==> config.mk <==
export PLATFORM = ihp-sg13g2
export DESIGN_NAME = led_7seg_flat
export DESIGN_NICKNAME = d
export VERILOG_FILES = /design/src/rtl/led_7seg_if.sv /design/src/rtl/led_7seg.sv /design/src/flat_wrapper.sv
export SDC_FILE = /design/constraint.sdc
export NUM_CORES = 1
export LEC_CHECK = 0
export BUFFER_PORTS_ARGS = -buffer_cell sg13g2_buf_1
export CAP_MARGIN = 5
export CELL_PAD_IN_SITES_DETAIL_PLACEMENT = 0
export CELL_PAD_IN_SITES_GLOBAL_PLACEMENT = 1
export CORE_UTILIZATION = 45
export CTS_CLUSTER_SIZE = 6
export DETAILED_ROUTE_END_ITERATION = 16
export PLACE_DENSITY_LB_ADDON = 0.1
export SLEW_MARGIN = 30
export SYNTH_ARGS = -nofsm -noshare
export SYNTH_HDL_FRONTEND = slang
export SYNTH_SLANG_ARGS = --single-unit
==> constraint.sdc <==
create_clock -name CLK -period 2.55 [get_ports CLK]
set_input_delay 0.51 -clock CLK [delete_from_list [all_inputs] [get_ports CLK]]
set_output_delay 0.51 -clock CLK [all_outputs]
set_load 0.01 [all_outputs]
==> src/rtl/led_7seg_if.sv <==
// led_7seg_if: pin bundle between the switch/display board pins and led_7seg.
//   I1, I2 : switch inputs (asynchronous to the display clock)
//   LED    : segment drive, active-low, [0]=a .. [6]=g, [7]=dp
//   SA     : digit select, active-low, one-cold
// slave  = display driver side (consumes switches, drives display)
// master = board/pin side (drives switches, observes display)
interface led_7seg_if;
  logic       I1;
  logic       I2;
  logic [7:0] LED;
  logic [3:0] SA;

  modport slave  (input  I1, I2, output LED, SA);
  modport master (output I1, I2, input  LED, SA);
endinterface

==> src/rtl/led_7seg.sv <==
// led_7seg: 4-digit multiplexed common-anode 7-segment driver for two switches.
//   digit0 = {I1,I2} as 0..3, digit1 = I1, digit2 = I2, digit3 = blank.
// Ports:
//   CLK : system clock, rising edge
//   RST : asynchronous active-high reset
//   io  : led_7seg_if.slave (I1, I2 in; LED[7:0], SA[3:0] out, both active-low)
// Parameters:
//   SCAN_DIV : clocks each digit stays selected (>=1)
// Build option:
//   LED7SEG_DP_EN : when defined, dp (LED[7]) is lit on digit0 while s1=s2=1;
//                   otherwise LED[7] stays 1.
module led_7seg #(
  parameter int SCAN_DIV = 1000
) (
  input  logic        CLK,
  input  logic        RST,
  led_7seg_if.slave   io
);

  localparam int CW = (SCAN_DIV > 1) ? $clog2(SCAN_DIV) : 1;

  typedef enum logic [1:0] {DIG0, DIG1, DIG2, DIG3} dig_t;

  // Segment patterns, active-low, dp off. Codes 4..7 mean blank.
  function automatic logic [7:0] glyph(input logic [2:0] code);
    case (code)
      3'd0:    glyph = 8'hC0;
      3'd1:    glyph = 8'hF9;
      3'd2:    glyph = 8'hA4;
      3'd3:    glyph = 8'hB0;
      default: glyph = 8'hFF;
    endcase
  endfunction

  logic          s1_meta, s1, s2_meta, s2;
  logic [CW-1:0] cnt;
  logic          wrap;
  dig_t          dig_q, dig_d;
  logic [2:0]    code;
  logic [7:0]    led_d, led_q;
  logic [3:0]    sa_d, sa_q;

  // Two-flop synchronizers; only s1/s2 feed the decoder.
  always_ff @(posedge CLK or posedge RST) begin
    if (RST) begin
      s1_meta <= 1'b0;
      s1      <= 1'b0;
      s2_meta <= 1'b0;
      s2      <= 1'b0;
    end else begin
      s1_meta <= io.I1;
      s1      <= s1_meta;
      s2_meta <= io.I2;
      s2      <= s2_meta;
    end
  end

  // Prescaler: counts 0..SCAN_DIV-1; wrap advances the scan.
  assign wrap = (cnt == CW'(SCAN_DIV - 1));

  always_ff @(posedge CLK or posedge RST) begin
    if (RST)       cnt <= '0;
    else if (wrap) cnt <= '0;
    else           cnt <= cnt + CW'(1);
  end

  // Scan sequencer state register.
  always_ff @(posedge CLK or posedge RST) begin
    if (RST) dig_q <= DIG0;
    else     dig_q <= dig_d;
  end

  // Next digit and the outputs that the output register will capture.
  always_comb begin
    dig_d = dig_q;
    code  = 3'd4;
    sa_d  = 4'b1111;
    if (wrap) begin
      case (dig_q)
        DIG0:    dig_d = DIG1;
        DIG1:    dig_d = DIG2;
        DIG2:    dig_d = DIG3;
        default: dig_d = DIG0;
      endcase
    end
    case (dig_q)
      DIG0: begin code = {1'b0, s1, s2};   sa_d = 4'b1110; end
      DIG1: begin code = {2'b00, s1};      sa_d = 4'b1101; end
      DIG2: begin code = {2'b00, s2};      sa_d = 4'b1011; end
      // Digit3 still takes its slot so every digit gets equal duty.
      default: begin code = 3'd4;          sa_d = 4'b0111; end
    endcase
    led_d = glyph(code);
`ifdef LED7SEG_DP_EN
    if (dig_q == DIG0 && s1 && s2) led_d[7] = 1'b0;
`endif
  end

  // Registered outputs keep SA glitch-free; SA only changes when dig_q does.
  always_ff @(posedge CLK or posedge RST) begin
    if (RST) begin
      led_q <= 8'hFF;
      sa_q  <= 4'b1111;
    end else begin
      led_q <= led_d;
      sa_q  <= sa_d;
    end
  end

  assign io.LED = led_q;
  assign io.SA  = sa_q;

endmodule

==> src/flat_wrapper.sv <==
// flat-port wrapper written by rule: the top's interface ports become plain ports
module led_7seg_flat 
#(
  parameter int SCAN_DIV = 1000
)
  (CLK, RST, io_I1, io_I2, io_LED, io_SA);
  led_7seg_if io_i ();
  input  logic CLK;
  input  logic RST;
  input wire logic [$bits(io_i.I1)-1:0] io_I1;
  input wire logic [$bits(io_i.I2)-1:0] io_I2;
  output wire logic [$bits(io_i.LED)-1:0] io_LED;
  output wire logic [$bits(io_i.SA)-1:0] io_SA;
  assign io_i.I1 = io_I1;
  assign io_i.I2 = io_I2;
  assign io_LED = io_i.LED;
  assign io_SA = io_i.SA;
  led_7seg #(.SCAN_DIV(SCAN_DIV)) u_core (.CLK(CLK), .RST(RST), .io(io_i));
endmodule
==> out/results.tsv, run 1 <==
stage	metric	value	unit
detailed_routing	routed via count	621	
clocking	CTS tree	built	
sta	worst rel slew slack	88.2	%
clocking	clk buf depth	2	
sta	Final Max Tran Viols	0	
job	# Max-Cap Violations	0	
placed_design	Post-DP HPWL	1.76	mm
floorplanning	initial cell density of the core	48.4	%
cells_and_area	Final nets	120	
grt	vias in the first global route	638	
clocking	Hold-fix buffers, CTS	0	
clocking	H-tree levels	2	
synth	most common cell in the netlist	dfrbpq_1	
min_path	Hold Path End	u_core.s2	
critical_path	highest cell delay on the worst timing path	0.33	ns
floorplanning	chip width	99.7	um
synth	syn_nets	98	
cells_and_area	share of cells above drive strength 1	6.90	%
min_path	hold path cells	0	
detailed_routing	Antenna Violating Nets Remaining	0	
detailed_routing	post-DR vias/cell	5.35	
critical_path	worst path required time	2.63	ns
synth	top_reg_cell synth	dfrbpq_1	
critical_path	FF-to-FF Start	u_core.cnt[0]	
critical_path	worst path arrival time	1.23	ns
floorplanning	I/O pin cnt	16	
cells_and_area	synthesis-to-finish area growth	8.78	%
critical_path	RR Endpoint	u_core.dig_q[1]	
detailed_routing	residual DRC count	0	
power	switching portion of total power	13.1	%
synth	Synth Cell Area	1880	um2
sta	# setup viols final	0	
placed_design	port bufs	14	
power	Worst VDD drop	1.65	mV
cells_and_area	fin area	2050	um2
critical_path	R2R cell count	4	
run_status	status	finished, final reports clean	
floorplanning	n_taps	0	
critical_path	crit-path cells	nand3_1 > nor4_2 > nand2_2 > xnor2_1	
power	Internal	0.000583	W
synth	Cell variety after synth	22	
placed_design	GP Congestion	0.456	
detailed_routing	drt wl/cell	20.6	um
grt	largest net degree at the start of global routing	9	
synth	Synth Warn #	1	
synth	most common library cells after synthesis	dfrbpq_1 (26), inv_1 (18), nor2_1 (7)	
synth	post-synth top area cell	dfrbpq_1	
synth	Yosys reg bits	26	
power	Pleak	123	nW
min_path	HP Class	flop to flop	
grt	initial antenna violation count	0	
synth	syn avg cell area	20.0	um2
critical_path	critical path's top delay family	simple AND/OR/NAND/NOR gates	
detailed_routing	First-pass DRT Iterations	2	
critical_path	Crit path buffers/inverters	0	
grt	remaining global-route overflow	0	
detailed_routing	Final Routed Wirelength	2.38	mm
critical_path	maximum fanout along the worst path	6	
floorplanning	DIE AREA	9930	um2
clocking	Num CTS Buffers	5	
placed_design	placed cell areas	1990	um2
sta	Peak Freq	874	MHz
power	Comb power frac	2.0	%
synth	Cells after Synth	94	
sta	worst slew pin tran	0.296	ns
floorplanning	CORE AREA	3890	um2
power	Clock power frac	17.8	%
sta	min cycle time layout	1.14	ns
clocking	clk sinks	26	
critical_path	crit end category	flop	
cells_and_area	number of fill cells	217	
clocking	Worst-Skew Late Latency	0.20	ns
sta	pins over their fanout limit	0	
synth	Seq/Total Area, Yosys	67.7	%
synth	top post-synthesis cells by area	dfrbpq_1 (68%), inv_1 (5.2%), xnor2_1 (3.1%)	
critical_path	crit path kind	flop to flop	
sta	setup TNS	0	ns
clocking	clk slew on worst S/H paths	0.08	ns
power	P per Cell Area	328	nW/um2
min_path	hold_sp	u_core.s2_meta	
detailed_routing	DRT iter0 DRCs	15	
critical_path	Reg2Reg Setup Slack	1.41	ns
power	Psw	0.0000879	W
clocking	Resize count post-CTS	0	
floorplanning	Die H	99.7	um
floorplanning	Site Rows	16	
power	Seq pwr share	80.2	%
clocking	Post-CTS Setup Inserts	0	
grt	first-pass GRT wire length	3.87	mm
sta	Final Cycle Share	44.9	%
cells_and_area	number of antenna diodes	0	
sta	Final Skew	0.00796	ns
sta	unrepaired setup endpoints after global routing	false	
grt	GRT Util Overall	3.82	%
sta	endpoints failing hold	0	
critical_path	critical path's slowest cell	nor4_2	
synth	post-synth top area share	67.7	%
critical_path	CP startpoint kind	flop	
clocking	CTS root buffer	buf_2	
[cells in the final DEF, fill, tap and decap left out]
cell	synthesis	final
tiehi	1	1
nand2b_1	2	2
nor3_1	2	2
dfrbpq_1	26	26
buf_2	0	5
and2_1	2	2
xor2_1	4	4
buf_1	3	18
nor4_2	1	1
and3_1	1	1
a21oi_1	1	1
a21o_1	2	2
nor2_1	7	7
o21ai_1	6	6
nor2b_1	2	2
xnor2_1	4	4
nor4_1	1	1
nand2_2	1	1
or3_2	1	1
inv_1	18	20
nand4_1	3	3
nand2_1	3	3
nand3_1	3	3
[how the worst max path moves through the flow]
stage                   from         endpoint  depth (start not counted)
2_1_floorplan            RST    u_core.cnt[0]                          1
3_3_place_gp             RST    u_core.cnt[8]                          4
3_5_place_dp             RST    u_core.cnt[2]                          4
4_1_cts        u_core.cnt[0]  u_core.dig_q[1]                          4
5_1_grt        u_core.cnt[0]  u_core.dig_q[1]                          4
6_report       u_core.cnt[0]  u_core.dig_q[1]                          4
[sequential cells by signal (all words and copies together) (netlist names)]
register and count:
u_core.io.LED 6, u_core.s2_meta 1, u_core.cnt 10, u_core.s1 1, u_core.dig_q 2, u_core.s1_meta 1, u_core.io.SA 4, u_core.s2 1
[power groups by stage]
stage	combinational [W]	clock, W	sequential [W]
6_report	0.0000135	0.000119	0.000538
3_3_place_gp	0.0000137	0	0.000548
5_1_grt	0.0000155	0.000141	0.000536
3_5_place_dp	0.0000138	0	0.000548
4_1_cts	0.0000139	0.000125	0.000537
2_1_floorplan	0.00000867	0	0.000548
[worst reg2reg max path: stages, from the launching register on]
cell	delay, ns
dfrbpq_1	0.25
nand3_1	0.26
nor4_2	0.33
nand2_2	0.10
xnor2_1	0.09
[metrics by stage]
step	util (%)	setup slack (ns)	hold slack, ns	total power, W	instances
2_1_floorplan	-	1.39	0.184	0.000556	94
4_1_cts	52.6	1.39	0.205	0.000677	116
3_3_place_gp	51.2	1.26	0.186	0.000561	109
6_report	52.6	1.41	0.204	0.000671	116
3_5_place_dp	51.2	1.24	0.186	0.000562	109
5_1_grt	52.6	1.30	0.211	0.000693	116
[final cells by class]
type | count | area, um2 | area share (%)
clock buffers | 5 | 45.4 | 2.22
clock inverters | 2 | 10.9 | 0.532
tie cells | 1 | 7.26 | 0.355
repair buffers | 18 | 131 | 6.38
multi-input cells | 46 | 481 | 23.5
inverters | 18 | 98.0 | 4.79
flip-flops and latches | 26 | 1270 | 62.2
[routing by layer]
| layer | up-vias | routed length (um) | track usage, % |
|---|---|---|---|
| Metal5 | - | 0 | 0 |
| Metal2 | 263 | 1290 | 9.76 |
| Metal4 | 0 | 19 | 0 |
| Metal1 | 356 | - | - |
| Metal3 | 2 | 1080 | 5.98 |
[cell families after synthesis]
kind of cell,Yosys count,synth area share (%)
and+or+nand+nor,29,14.7
xor gates and xnor gates,8,6.17
DFF,26,67.7
other,1,0.386
buffers and inverters,21,6.36
AOI/OAI and AO/OA,9,4.73
Power figures use the tool's default switching activity.
==> run 2, diff against run 1 <==
Settings changed: CORE_UTILIZATION 45 to 40.
Clock period 2.55 ns to 1 ns, I/O delays scaled along.
==> run 2 against run 1 <==
Effect of this change: non-clock buffer count increased by 9; die area grew 8.0%; register-to-register slack got worse by 1.4 ns; sequential cell count did not move; clock power grew to 2.7 times the previous value; maximum frequency rose by 20%; routed wire length down 3.9%; power rose to 2.6 times the previous value.
==> out/results.tsv, run 2 (same netlist as run 1, synthesis figures left out) <==
stage	metric	value	unit
run_status	status	finished, final reports clean	
floorplanning	initial cell density of the core	43.0	%
cells_and_area	commonest non-fill, non-tap cell in the layout	buf_1	
critical_path	crit end category	flop	
floorplanning	CORE AREA	4380	um2
clocking	H-tree levels	2	
min_path	HP Class	primary input to flop	
critical_path	Reg2Reg Setup Slack	0.04	ns
critical_path	worst path arrival time	1.04	ns
sta	pins over their fanout limit	0	
power	P per Cell Area	813	nW/um2
clocking	Num CTS Buffers	5	
sta	Final Max Tran Viols	0	
sta	min cycle time layout	0.955	ns
critical_path	crit path kind	flop to flop	
power	Worst VDD drop	5.13	mV
detailed_routing	First-pass DRT Iterations	2	
clocking	clk slew on worst S/H paths	0.09	ns
cells_and_area	number of antenna diodes	0	
detailed_routing	residual DRC count	0	
sta	Final Cycle Share	95.5	%
job	# Max-Cap Violations	0	
critical_path	CP Capture Point	u_core.dig_q[1]	
critical_path	worst path required time	1.08	ns
grt	vias in the first global route	698	
critical_path	maximum fanout along the worst path	3	
critical_path	FF-to-FF Start	u_core.cnt[8]	
detailed_routing	drt wl/cell	18.3	um
placed_design	Post-DP HPWL	1.72	mm
detailed_routing	routed via count	635	
cells_and_area	max reg flops	10	
critical_path	RR Endpoint	u_core.dig_q[1]	
clocking	clk sinks	26	
sta	Peak Freq	1050	MHz
critical_path	CP startpoint kind	flop	
sta	setup TNS	0	ns
floorplanning	DIE AREA	10700	um2
detailed_routing	post-DR vias/cell	5.08	
grt	initial antenna violation count	0	
cells_and_area	synthesis-to-finish area growth	12.7	%
sta	worst rel slew slack	91.8	%
power	Pleak	149	nW
cells_and_area	Final nets	129	
placed_design	# placed instances	115	
grt	GRT Util Overall	3.33	%
sta	endpoints failing hold	0	
clocking	clk buf depth	2	
sta	# setup viols final	0	
floorplanning	Die H	104	um
clocking	CTS root buffer	buf_2	
floorplanning	I/O pin cnt	16	
clocking	CTS tree	built	
grt	first-pass GRT wire length	3.82	mm
detailed_routing	Antenna Violating Nets Remaining	0	
sta	Final Skew	0.0167	ns
cells_and_area	commonest cells after routing, fill and taps aside	buf_1 (25), dfrbpq_1 (23), inv_1 (20), nor2_1 (7), buf_2 (7)	
detailed_routing	DRT iter0 DRCs	23	
critical_path	R2R cell count	5	
placed_design	GP Congestion	0.459	
grt	largest net degree at the start of global routing	9	
detailed_routing	Final Routed Wirelength	2.29	mm
sta	unrepaired setup endpoints after global routing	true	
clocking	Worst-Skew Late Latency	0.20	ns
placed_design	port bufs	14	
cells_and_area	Non-Filler Instances	125	
grt	remaining global-route overflow	0	
clocking	Hold-fix buffers, CTS	0	
floorplanning	n_taps	0	
cells_and_area	share of cells above drive strength 1	10.4	%
cells_and_area	largest register by flop count	u_core.cnt	
sta	worst slew pin tran	0.207	ns
critical_path	Critical Path Start	u_core.cnt[8]	
floorplanning	Site Rows	17	
floorplanning	chip width	104	um
==> run 2: cell types whose count changed in the layout (fill, tap and decap cells not counted), sizes merged <==
cell and delta:
buf +9
==> run 2: how the worst min path moves through the flow <==
stage	to	slack, ns	cells after the start	from
finish	u_core.s1_meta	0.08	1	io_I1
global route	u_core.s1_meta	0.06	1	io_I1
CTS	u_core.s1_meta	0.07	1	io_I1
detailed placement	u_core.s1	0.19	0	u_core.s1_meta
global placement	u_core.s2	0.19	0	u_core.s2_meta
floorplan	u_core.s1	0.18	0	u_core.s1_meta
==> run 2: repair_timing <==
item / CTS / global route
resized for setup: 0 / 3
setup buffers: 0 / 3
endpoints found under the setup margin: 0 / 6
endpoints found under the hold margin: 0 / 0
==> run 2: layout make-up <==
cell class	instances	area, um2
Fill cell	257	2260
Sequential cell	26	1280
Multi-Input combinational cell	46	481
Timing Repair Buffer	27	200
Inverter	18	98.0
Clock buffer	5	45.4
Clock inverter	2	10.9
Tie cell	1	7.26
==> run 2: through the flow <==
stage	hold slack [ns]	util (%)	setup WS, ns	instance area (um2)	total power, W
3_3_place_gp	0.185	46.5	0.0738	2040	0.00143
3_5_place_dp	0.185	46.5	0.0693	2040	0.00143
5_1_grt	0.0602	48.4	-0.0238	2120	0.00177
6_report	0.0806	48.4	0.0449	2120	0.00172
2_1_floorplan	0.184	-	0.0406	1880	0.00142
4_1_cts	0.0735	47.8	0.0426	2090	0.00173
==> run 2: worst max-delay path: stages (launching register included) <==
cell	delay (ns)
dfrbpq_2	0.21
nand4_1	0.18
nor4_2	0.16
buf_2	0.13
nand2_2	0.06
xnor2_1	0.09
==> run 2: layer usage <==
layer	track usage (%)	vias up	wire [um]
Metal1	-	374	-
Metal2	7.01	258	1090
Metal3	6.36	3	1190
Metal4	0	0	7
Metal5	0	-	0
==> run 2: where the power goes <==
group | internal [W] | switching [W]
sequential | 0.00137 | 0.00000242
combinational | 0.0000111 | 0.0000244
clock | 0.000107 | 0.000212
